--- src/rtl/fetch_seq.sv ---
// fetch_seq: MIPS instruction-fetch sequencer. Owns the architectural PC, fetches over req/ack, delivers over valid/ready.
// Define FETCH_DELAY_SLOT_EN to defer redirects until the branch delay-slot instruction has transferred.
module fetch_seq #(
  parameter logic [31:0] RESET_PC = 32'h0000_3000
) (
  input  logic        clk,
  input  logic        rst_n,
  input  logic        redir_valid,
  input  logic [1:0]  redir_op,
  input  logic [31:0] redir_pc,
  input  logic [25:0] redir_imm,
  input  logic [31:0] redir_ra,
  output logic        imem_req,
  output logic [31:0] imem_addr,
  input  logic        imem_ack,
  input  logic [31:0] imem_rdata,
  output logic        if_valid,
  output logic [31:0] if_pc,
  output logic [31:0] if_instr,
  input  logic        if_ready
);

  typedef enum logic {S_FETCH, S_OUT} state_t;

  state_t      state_q, state_d;
  logic [31:0] pc_q, pc_d;
  logic [31:0] addr_q, addr_d;
  logic        req_q, req_d;
  logic        valid_q, valid_d;
  logic [31:0] if_pc_q, if_pc_d;
  logic [31:0] if_instr_q, if_instr_d;
  logic        redir_hit;
  logic        xfer;
  logic [31:0] target;
  logic [31:0] next_seq;
`ifdef FETCH_DELAY_SLOT_EN
  logic        pend_q, pend_d;
  logic [31:0] pend_tgt_q, pend_tgt_d;
  logic [31:0] slot_q, slot_d;
  logic [31:0] slot_pc;
`else
  logic        kill_q, kill_d;
`endif

  always_comb begin
    case (redir_op)
      2'b01:   target = redir_pc + 32'd4 + {{14{redir_imm[15]}}, redir_imm[15:0], 2'b00};
      2'b10:   target = {redir_pc[31:28], redir_imm, 2'b00};
      2'b11:   target = redir_ra;
      default: target = pc_q;
    endcase
  end

`ifdef FETCH_DELAY_SLOT_EN
  // A redirect arriving while one is already pending is dropped.
  assign slot_pc   = redir_pc + 32'd4;
  assign redir_hit = redir_valid & (redir_op != 2'b00) & ~pend_q;
  assign xfer      = valid_q & if_ready;
  assign if_valid  = valid_q;
`else
  // The buffered instruction is hidden from decode in the redirect cycle.
  assign redir_hit = redir_valid & (redir_op != 2'b00);
  assign xfer      = valid_q & if_ready & ~redir_hit;
  assign if_valid  = valid_q & ~redir_hit;
`endif

  always_comb begin
    state_d    = state_q;
    pc_d       = pc_q;
    addr_d     = addr_q;
    req_d      = req_q;
    valid_d    = valid_q;
    if_pc_d    = if_pc_q;
    if_instr_d = if_instr_q;
    next_seq   = if_pc_q + 32'd4;
`ifdef FETCH_DELAY_SLOT_EN
    pend_d     = pend_q;
    pend_tgt_d = pend_tgt_q;
    slot_d     = slot_q;

    if (redir_hit && !(xfer && (if_pc_q == slot_pc))) begin
      pend_d     = 1'b1;
      pend_tgt_d = target;
      slot_d     = slot_pc;
    end

    if (pend_q && (if_pc_q == slot_q)) begin
      next_seq = pend_tgt_q;
    end else if (redir_hit && (if_pc_q == slot_pc)) begin
      next_seq = target;
    end

    case (state_q)
      S_FETCH: begin
        req_d = 1'b1;
        if (imem_ack && req_q) begin
          if_pc_d    = pc_q;
          if_instr_d = imem_rdata;
          valid_d    = 1'b1;
          req_d      = 1'b0;
          state_d    = S_OUT;
        end
      end
      S_OUT: begin
        if (xfer) begin
          pc_d    = next_seq;
          addr_d  = next_seq;
          valid_d = 1'b0;
          req_d   = 1'b1;
          state_d = S_FETCH;
          if (pend_q && (if_pc_q == slot_q)) begin
            pend_d = 1'b0;
          end
        end
      end
      default: state_d = S_FETCH;
    endcase
`else
    kill_d = kill_q;

    case (state_q)
      S_FETCH: begin
        req_d = 1'b1;
        if (redir_hit) begin
          pc_d = target;
          // An outstanding request keeps its address until acked; its data is discarded.
          if (req_q && imem_ack) begin
            addr_d = target;
            kill_d = 1'b0;
          end else if (req_q) begin
            kill_d = 1'b1;
          end else begin
            addr_d = target;
          end
        end else if (imem_ack && req_q) begin
          if (kill_q) begin
            kill_d = 1'b0;
            addr_d = pc_q;
          end else begin
            if_pc_d    = pc_q;
            if_instr_d = imem_rdata;
            valid_d    = 1'b1;
            req_d      = 1'b0;
            state_d    = S_OUT;
          end
        end
      end
      S_OUT: begin
        if (redir_hit) begin
          pc_d    = target;
          addr_d  = target;
          valid_d = 1'b0;
          req_d   = 1'b1;
          state_d = S_FETCH;
        end else if (xfer) begin
          pc_d    = next_seq;
          addr_d  = next_seq;
          valid_d = 1'b0;
          req_d   = 1'b1;
          state_d = S_FETCH;
        end
      end
      default: state_d = S_FETCH;
    endcase
`endif
  end

  always_ff @(posedge clk or negedge rst_n) begin
    if (!rst_n) begin
      state_q    <= S_FETCH;
      pc_q       <= RESET_PC;
      addr_q     <= RESET_PC;
      req_q      <= 1'b0;
      valid_q    <= 1'b0;
      if_pc_q    <= RESET_PC;
      if_instr_q <= '0;
`ifdef FETCH_DELAY_SLOT_EN
      pend_q     <= 1'b0;
      pend_tgt_q <= '0;
      slot_q     <= '0;
`else
      kill_q     <= 1'b0;
`endif
    end else begin
      state_q    <= state_d;
      pc_q       <= pc_d;
      addr_q     <= addr_d;
      req_q      <= req_d;
      valid_q    <= valid_d;
      if_pc_q    <= if_pc_d;
      if_instr_q <= if_instr_d;
`ifdef FETCH_DELAY_SLOT_EN
      pend_q     <= pend_d;
      pend_tgt_q <= pend_tgt_d;
      slot_q     <= slot_d;
`else
      kill_q     <= kill_d;
`endif
    end
  end

  assign imem_req  = req_q;
  assign imem_addr = addr_q;
  assign if_pc     = if_pc_q;
  assign if_instr  = if_instr_q;

endmodule

--- config.mk ---
export PLATFORM = asap7
export DESIGN_NAME = fetch_seq
export DESIGN_NICKNAME = d
export VERILOG_FILES = /design/src/rtl/fetch_seq.sv
export SDC_FILE = /design/constraint.sdc
export NUM_CORES = 1
export LEC_CHECK = 0
export ABC_AREA = 1
export CAP_MARGIN = 20
export CORE_MARGIN = 1.5
export CORE_UTILIZATION = 40
export CORNER = TC
export CTS_CLUSTER_SIZE = 40
export DETAILED_ROUTE_END_ITERATION = 8
export DONT_BUFFER_PORTS = 1
export GPL_ROUTABILITY_DRIVEN = 0
export SLEW_MARGIN = 10
export SYNTH_ARGS = -nofsm -noshare
export SYNTH_HDL_FRONTEND = slang
export SYNTH_SLANG_ARGS = --single-unit
export TNS_END_PERCENT = 50
--- constraint.sdc ---
# times in ps, capacitances in fF
create_clock -name clk -period 747 [get_ports clk]
set_clock_uncertainty 15 [all_clocks]
set_input_delay 149.4 -clock clk [delete_from_list [all_inputs] [get_ports clk]]
set_output_delay 149.4 -clock clk [all_outputs]
set_load 1 [all_outputs]
Yosys cells after proc, flatten, opt, wreduce, memory -nomap -nowiden. Cells that the tools add are included.

Bits in registers: 132. Input port bits: 129. Output and inout port bits: 98.

Reductions and logical operators: 9. $add $sub $neg: 3. Multiplexer cells: 33. Eq/ne operators: 11. Bitwise operators: 7.

Operators by type and width (count): 32-bit two-way mux (8); 32-bit case mux with 2 select lines (2); 32-bit case mux with 3 select lines (1); 32-bit by 3-bit adder with 32-bit output (second input constant) (2); 32-bit adder (1); 1-bit two-way mux (19); 4-bit AND reduction (3); 3-bit inequality test (second input constant) (3); 2-bit inequality test (second input constant) (4); 1-bit case mux with 2 select lines (3); 2-bit nonzero test (3); 1-bit AND (4); 2-bit equality test (second input constant) (2); 3-bit by 1-bit inequality test with 1-bit output (second input constant) (1); 1-bit inverter (3); 3-bit AND reduction (1); 2-bit by 1-bit equality test with 1-bit output (second input constant) (1); 2-bit AND reduction (1); 1-bit logical AND (1).

Longest topological paths before layout. Gate-level depths: netlist of the first run.

Word-level depth: 7. Gate-level depth with buffers: 17.

Least setup slack after synthesis of the first run. OpenSTA, ideal clock, no wires.

Kind: input to register. Start: input port redir_pc[3]. End: register pc_q[15]. Required time: 703.8 ps. Library setup time: 28.2 ps. Data arrival time: 441.3 ps. Stages: 14. Slack: 262.5 ps. Path buffers: 0. Cell sequence: NAND2x1 INVx1 NOR2x1 INVx1 NOR2x1 FAx1 OR3x1 NAND2x1 AND3x1 NOR2x1 AND2x2 OAI21x1 NAND2x1 AOI22x1.

Word-level cells in the longest chain between the ends: 5.

RTL lines: start, declared (line 10) `input logic [31:0] redir_pc,`; 32-bit by 3-bit adder with 32-bit output (*) (line 47) `2'b01: target = redir_pc + 32'd4 + {{14{redir_imm[15]}}, redir_imm[15:0], 2'b00};`; 32-bit adder (*) (line 47); 32-bit case mux with 3 select lines (*) (line 46) `case (redir_op)`; 32-bit two-way mux (on tied branches) (line 149, 124); 32-bit case mux with 2 select lines (*) (line 121) `case (state_q)`; end signal, assigned (line 186) `pc_q <= pc_d;`; end, declared (line 26) `logic [31:0] pc_q, pc_d;`.

Mark *: on every way between the ends. The rest lies on a longest branch, timed or not. The select of a mux whose other input is x is not followed. A chain may end at the register's enable or synchronous reset.

Worst setup path in the final report of the first run.
Start: input port redir_op[0]. End: output port if_valid.

Word-level cells in the longest chain between the ends: 4.

RTL lines: start, declared (line 9) `input logic [1:0] redir_op,`; 2-bit nonzero test (line 62) `assign redir_hit = redir_valid & (redir_op != 2'b00);`; 1-bit AND (line 62); 1-bit inverter (no source line); 1-bit AND (line 64) `assign if_valid = valid_q & ~redir_hit;`; end, declared (line 17) `output logic if_valid,`.

Every way passes these cells.

==> results.toml, run 1 <==
[final_layout]
num_antenna_cells = 0
area_growth_pct = 7.14
final_core_util = 0.437
final_common_cell = "INVx1"
final_cells = 1582
drive_above_1_share = 0.171
final_cell_mix = "INVx1 (219), NOR2x1 (161), AO21x1 (155), DFFASRHQNx1 (132), TIEHIx1 (132)"
nets = 1554

[timing]
hold_viol = 0
min_period_over_period = 0.712
fmaxAchievable_ghz = 1.88
tns_ps = 0
worst_pin_slew_ps = 236
finalMaxSlewViolations = 0
grt_setup_unrepaired = "false"
fin_crit_ps = 532
setup_violations = 0
relSlewSlack = 0.261

[clocking]
cts.repair.resized = 0
clock_latency_ps = 86
clock_path_buffers = 2
clkSinkCount = 132
hold_buffers = 0
cts_tree = "built"
cts_buffers = 17
cts_setup_buffers = 0
path_clk_slew_ps = 15
h-tree-depth = 4
clock-root-buffer = "BUFx4"

[drt]
dr.pass1.iters = 4
ant_nets = 0
wl_um = 4320
drc = 0
dr_total_vias = 11800
wl_per_cell_um = 2.73
first_iter_violations = 204
vias_per_cell = 7.47

[setup_path]
cp.arrival_ps = 368
critical_path.max_fanout = 40
worstPathRequired_ps = 583
end_kind = "primary output"
start_kind = "input port"
crit_type = "input port to primary output"

[global_route]
grt_util_m2 = 0.218
grt_overflow = 0
grt_pass1_vias = 10500
grt_pass1_wl_um = 6350
grtUsageTotal = 0.0970
gr-max-usage-layer = "M2"
grt_max_degree = 133
grt_use_m4 = 0.0449
grt_use_m3 = 0.182

[synthesis]
synth_cell_type_count = 43
async_flop_share = 1.00
seq_area_frac_synth = 0.311
synth_ff_type = "DFFASRHQNx1"
yosys_warnings = 1
postSynthAreaPerCell_um2 = 0.122
syn_area_um2 = 161
synth_seq_cells = 132
synth_cells = 1316

[power_and_ir_drop]
ir_drop_mv = 3.63
combPwrFrac = 0.510
switchingPower_w = 0.000583
cellLeakagePower_nw = 111
p_int_w = 0.000766
p_per_area_mw_per_mm2 = 7820
pwr-share-seq = 0.330
swShare = 0.432
pwr-share-clk = 0.159

[run]
cap_violations = 0

[place]
dp.cells = 1551
port_buffers = 0
dpl.hpwl_um = 3420

[floorplan]
row_count = 73
initial_core_util = 0.407
core-area_um2 = 395
dieArea_um2 = 532
die_y_um = 23.1
ioPinCount = 227
die_w_um = 23.1

[worst_hold_path]
holdCritPathClass = "input port to async pin"

[status]
status = "completed"
[stage by stage]
| stage | worst slack [ps] | total power, W | hold WS [ps] | cell area (um2) |
|---|---|---|---|---|
| after floorplan | 262 | 0.00106 | 40.8 | 167 |
| after global placement | 150 | 0.00114 | 42.1 | 167 |
| after detailed placement | 144 | 0.00114 | 43.4 | 167 |
| after CTS | 216 | 0.00136 | 24.2 | 172 |
| after global routing | 204 | 0.00141 | 18.7 | 172 |
| final | 215 | 0.00135 | 25.8 | 172 |
[final timing paths]
check | startpoint | end | slack (ps) | depth (start not counted)
max | redir_op[0] | if_valid | 215 | 4
min | rst_n | if_instr[0] | 26 | 0
max reg2reg | state_q | imem_addr[3] | 251 | 8
min reg2reg | pc_q[19] | pc_q[19] | 44 | 1
max in group asynchronous | rst_n | pc_q[13] | 560 | 0
min in group clk | pc_q[19] | pc_q[19] | 44 | 1
[synth_stat cells, types with 4 or more instances]
master       instances  area share
INVx1              219       0.060
NOR2x1             161       0.088
AO21x1             155       0.084
DFFASRHQNx1        132        0.31
NAND2x1             94       0.051
AOI21x1             81       0.059
OAI21x1             77       0.056
AND2x2              54       0.029
XOR2x2              50       0.050
OA21x2              37       0.023
BUFx2               36       0.016
AND3x1              27       0.015
AOI22x1             27       0.024
AO221x1             16       0.014
OR3x1               16      0.0087
NAND3x1             13       0.013
INVx2               11      0.0040
AO22x1              10      0.0082
NAND2x2             10      0.0091
BUFx3                9      0.0049
OA211x2              9      0.0065
XNOR2x2              9      0.0090
AND2x4               6      0.0054
NOR2x2               6      0.0054
AOI211x1             5      0.0054
BUFx6f               5      0.0045
AND4x1               4      0.0025
AND5x1               4      0.0029
AOI221x1             4      0.0051
OA22x2               4      0.0036
XOR2x1               4      0.0043
[metal layers]
metal	vias up	wire, um
M1	4361	-
M2	6527	1590
M3	783	1940
M4	143	570
M5	0	214
M6	0	0
M7	-	0
[power groups by stage]
stage / Clock (W) / Combinational (W) / Sequential (W)
final: 0.000215 / 0.000688 / 0.000446
after CTS: 0.000218 / 0.000694 / 0.000446
after global routing: 0.000225 / 0.000729 / 0.000452
after global placement: 0 / 0.000687 / 0.000449
after floorplan: 0 / 0.000623 / 0.000434
after detailed placement: 0 / 0.000692 / 0.000450
[state kept, by name, summed over array words and instances (netlist names)]
| name | cells |
|---|---|
| state_q | 1 |
| if_pc | 32 |
| pc_q | 32 |
| valid_q | 1 |
| kill_q | 1 |
| imem_addr | 32 |
| imem_req | 1 |
| if_instr | 32 |
[layout make-up]
type / instances / area [um2]
sequential: 132 / 50.0
clock buffer: 22 / 4.33
clock inverter: 9 / 0.816
multi-input combinational: 897 / 95.7
tie: 132 / 5.77
fill: 2099 / 222
tap: 146 / 4.26
inverter: 232 / 10.4
timing repair buffer: 12 / 1.11
[cells by family after synthesis]
family | Yosys count | share of synthesized area
compound gates | 431 | 0.295
simple gates | 402 | 0.235
other cells | 1 | 0.000272
fa+ha+maj | 1 | 0.00127
xor+xnor | 63 | 0.0632
buf+inv | 286 | 0.0941
flops | 132 | 0.311
[worst max-delay path, stage by stage]
cell,delay [ps]
NOR2x2,41
NOR2x2,39
BUFx3,81
NOR2x1,38
Note: power is estimated with default switching activity, not from simulation.
==> run 2, diff against run 1 <==
==> constraint.sdc (replaced) <==
# times in ps, capacitances in fF
create_clock -name clk -period 490 [get_ports clk]
set_clock_uncertainty 15 [all_clocks]
set_input_delay 98 -clock clk [delete_from_list [all_inputs] [get_ports clk]]
set_output_delay 98 -clock clk [all_outputs]
set_load 1 [all_outputs]
==> results.toml, run 2 (synthesis gave the netlist of run 1 again) <==
[power_and_ir_drop]
p_per_area_mw_per_mm2 = 11800
ir_drop_mv = 4.43
cellLeakagePower_nw = 115

[drt]
wl_um = 4390
dr_total_vias = 12100
wl_m2_um = 1650
wl_m3_um = 2000
wl_per_cell_um = 2.70
first_iter_violations = 222
drc = 0
vias_per_cell = 7.44
ant_nets = 0
routed-wl-m4_um = 562
dr.pass1.iters = 4

[global_route]
grt_pass1_wl_um = 6480
grt_use_m4 = 0.0480
grt_use_m3 = 0.186
grt_overflow = 0
grtUsageTotal = 0.0986
grt_pass1_vias = 10800
gr-max-usage-layer = "M2"
grt_util_m2 = 0.222
grt_max_degree = 127

[place]
port_buffers = 0
dpl.hpwl_um = 3440
place_ws_ps = 30.2

[setup_path]
critical_path.max_fanout = 33
end_kind = "flip-flop"
start_kind = "flip-flop"
cp.arrival_ps = 494
crit_type = "flip-flop to flip-flop"
worstPathRequired_ps = 552

[clocking]
path_clk_slew_ps = 16
h-tree-depth = 4
clock_latency_ps = 88
cts_tree = "built"
clock_path_buffers = 2
hold_buffers = 34
cts_buffers = 17
clock-root-buffer = "BUFx4"
clkSinkCount = 132
cts_setup_buffers = 0

[floorplan]
row_count = 73
die_w_um = 23.1
ioPinCount = 227
die_y_um = 23.1
initial_core_util = 0.407
core-area_um2 = 395
dieArea_um2 = 532

[timing]
fin_crit_ps = 432
relSlewSlack = 0.390
worst_pin_slew_ps = 195
grt_setup_unrepaired = "false"
finalMaxSlewViolations = 0
hold_viol = 0
min_period_over_period = 0.881
setup_slack_ps = 58.5
setup_violations = 0
tns_ps = 0
fmaxAchievable_ghz = 2.32

[final_layout]
nets = 1596
num_antenna_cells = 0
area_growth_pct = 9.52
drive_above_1_share = 0.195
final_common_cell = "INVx1"
final_cell_mix = "INVx1 (219), NOR2x1 (161), AO21x1 (155), DFFASRHQNx1 (132), TIEHIx1 (132)"

[worst_hold_path]
holdCritPathClass = "input port to flip-flop"

[run]
cap_violations = 0

[status]
status = "completed"
## run 2: power breakdown
part	internal [W]	switching [W]
clock network	0.000181	0.000147
logic	0.000428	0.000646
registers	0.000557	0.000118
## run 2: routing by layer
layer | share of wire | vias to the layer above
M7 | 0 | -
M2 | 0.38 | 6720
M5 | 0.042 | 2
M4 | 0.13 | 135
M6 | 0 | 0
M1 | - | 4447
M3 | 0.45 | 782
## run 2: worst max-delay path: stages (launching register included)
cell and delay, ps:
DFFASRHQNx1 91, INVx1 44, NOR2x1 25, INVx1 34, AO21x1 27, AND2x4 42, INVx4 47, AO21x1 41
AOI21x1 15, AOI21x1 12
## run 2: final cells by class
type,instances,area (um2)
well taps,146,4.26
clock inverters,12,1.34
tie cells,132,5.77
multi-input cells,897,95.7
clock buffers,20,3.98
fillers,2158,219
repair buffers,54,4.77
inverters,232,10.4
flip-flops and latches,132,50.0
## run 2: worst paths after layout
check | startpoint | to | slack, ps | cells past startpoint
setup / recovery | state_q | imem_addr[28] | 58 | 9
hold / removal | imem_ack | kill_q | 11 | 2
setup reg to reg | state_q | imem_addr[28] | 58 | 9
hold reg to reg | imem_addr[7] | imem_addr[7] | 43 | 1
max in group asynchronous | rst_n | valid_q | 297 | 3
min in group asynchronous | rst_n | if_instr[0] | 13 | 2
## run 2: metrics by stage
| step | util | power [W] | instance area (um2) | hold WS [ps] | std cells |
|---|---|---|---|---|---|
| CTS | 0.445 | 0.00209 | 176 | 0.0367 | 1622 |
| finish | 0.446 | 0.00208 | 176 | 11.2 | 1625 |
| global placement | 0.425 | 0.00174 | 168 | 42.9 | 1556 |
| floorplan | - | 0.00161 | 167 | 40.8 | 1447 |
| global route | 0.446 | 0.00216 | 176 | 4.22 | 1625 |
| detailed placement | 0.425 | 0.00175 | 168 | 42.9 | 1556 |
==> run 3, diff against run 2 <==
--- a/config.mk
+++ b/config.mk
@@ -5,9 +5,8 @@
 export SDC_FILE = /design/constraint.sdc
 export NUM_CORES = 1
 export LEC_CHECK = 0
-export ABC_AREA = 1
 export CAP_MARGIN = 20
-export CORE_MARGIN = 1.5
+export CORE_MARGIN = 1
 export CORE_UTILIZATION = 40
 export CORNER = TC
 export CTS_CLUSTER_SIZE = 40
==> results.toml, run 3 <==
[global_route]
grtUsageTotal = 0.107
grt_pass1_wl_um = 6340
grt_overflow = 0
grt_pass1_vias = 10600
grt_max_degree = 133

[setup_path]
critical_path.max_fanout = 5
worstPathRequired_ps = 542
cpLargestDelayFamily = "simple AND/OR/NAND/NOR gates"
cp.depth = 11
reg2regPathDepth = 11
path_buf_inv = 2
cp.arrival_ps = 528
end_kind = "flip-flop"
cpPeakStageDelay_ps = 65
cp_cell_sequence = "OR5x1, OR5x1, OR4x1, OR3x1, BUFx3, OR3x1, XNOR2x2, NAND2x1, OA211x2, INVx1, OA22x2"
crit_type = "flip-flop to flip-flop"
cp_slowest_cell = "DFFASRHQNx1"
start_kind = "flip-flop"

[clocking]
cts_tree = "built"
clock-root-buffer = "BUFx4"
clkSinkCount = 132
clock_latency_ps = 88
h-tree-depth = 4
path_clk_slew_ps = 15
clock_path_buffers = 2
cts_setup_buffers = 0
cts_buffers = 17
hold_buffers = 1

[timing]
relSlewSlack = -0.153
setup_violations = 0
grt_setup_unrepaired = "false"
fin_crit_ps = 476
fmaxAchievable_ghz = 2.10
hold_ws_ps = 16.1
hold_viol = 0
finalMaxSlewViolations = 40
worst_pin_slew_ps = 369
tns_ps = 0
min_period_over_period = 0.972

[floorplan]
ioPinCount = 227
row_count = 73
core-area_um2 = 391
die_y_um = 21.9
die_w_um = 21.9
dieArea_um2 = 479
initial_core_util = 0.405

[synthesis]
synth_cell_type_count = 38
synth_top_area_frac = 0.316
synth_seq_cells = 132
synth.area.top_cells = "DFFASRHQNx1 (32%), AO21x1 (7.3%), AND2x2 (6.2%)"
yosysMostFrequentCell = "INVx1"
syn_area_um2 = 158
ys_top_cells_by_count = "INVx1 (165), AO21x1 (132), DFFASRHQNx1 (132), AND2x2 (112), OA21x2 (89)"
synth_cells = 1265
seq_area_frac_synth = 0.316
yosys_warnings = 1
synth_ff_type = "DFFASRHQNx1"
postSynthAreaPerCell_um2 = 0.125
async_flop_share = 1.00
synth_area_leader_cell = "DFFASRHQNx1"

[final_layout]
fill_cells = 2067
area_growth_pct = 7.56
num_antenna_cells = 0
final_common_cell = "INVx1"
final_cell_area_um2 = 170
nets = 1493
final_cell_mix = "INVx1 (165), AO21x1 (132), DFFASRHQNx1 (132), TIEHIx1 (132), AND2x2 (112)"
final_core_util = 0.436
drive_above_1_share = 0.315

[drt]
wl_m3_um = 2030
drc = 0
ant_nets = 0
wl_um = 4350
wl_per_cell_um = 2.86
wl_m2_um = 1610
dr.pass1.iters = 4
first_iter_violations = 301
vias_per_cell = 8.06
routed-wl-m4_um = 562
dr_total_vias = 12300

[power_and_ir_drop]
ir_drop_mv = 3.65
cellLeakagePower_nw = 118
p_per_area_mw_per_mm2 = 11600
total_power_w = 0.00197

[status]
status = "complete, but fails checks"
failed_checks = "slew limit"

[run]
cap_violations = 0

[place]
placed_cell_area_um2 = 165
dpl.hpwl_um = 3310
port_buffers = 0

[worst_hold_path]
holdCritPathClass = "input port to flip-flop"
hold-path-cell-count = 2
[run 3: path summary, 6_finish.rpt]
check / startpoint / endpoint / slack (ps)
max: if_pc[4] / imem_addr[27] / 14
min: imem_rdata[6] / if_instr[6] / 16
max reg2reg: if_pc[4] / imem_addr[27] / 14
min reg2reg: imem_addr[7] / imem_addr[7] / 45
max in group asynchronous: rst_n / pc_q[13] / 270
min in group asynchronous: rst_n / if_instr[17] / 17
[run 3: cell type report]
class / instances / area [um2] / area share
clock buffer: 21 / 3.99 / 0.0235
inverter: 165 / 7.22 / 0.0424
timing repair buffer: 33 / 3.25 / 0.0191
tap: 146 / 4.26 / 0.0250
sequential: 132 / 50.0 / 0.294
clock inverter: 11 / 0.919 / 0.00540
tie: 132 / 5.77 / 0.0339
multi-input combinational: 882 / 94.8 / 0.557
[run 3: through the flow]
step,setup WS [ps],cells
finish,13.6,1522
detailed placement,1.60,1488
CTS,12.0,1521
floorplan,-13.6,1396
global placement,4.32,1488
global route,3.20,1522
[run 3: cell families after synthesis]
family / count (synthesis) / share of synthesized area
AO/OA/AOI/OAI: 406 / 0.286
AND/OR/NAND/NOR: 386 / 0.222
buffers and inverters: 250 / 0.0848
flip-flops: 132 / 0.316
XOR/XNOR: 82 / 0.0832
adder cells (fa/ha/maj): 8 / 0.00709
other: 1 / 0.000276
[run 3: layer usage]
metal | vias up | share of wire | track usage
M2 | 6886 | 0.37 | 0.245
M7 | - | 0 | 0
M3 | 830 | 0.47 | 0.209
M4 | 130 | 0.13 | 0.0462
M5 | 0 | 0.034 | 0.0272
M1 | 4421 | - | -
M6 | 0 | 0 | 0
[run 3: power breakdown]
part,internal (W),switching (W),total (W)
clock,0.000177,0.000136,0.000313
combinational,0.000472,0.000511,0.000984
sequential,0.000557,0.000118,0.000675
total,0.00121,0.000765,0.00197
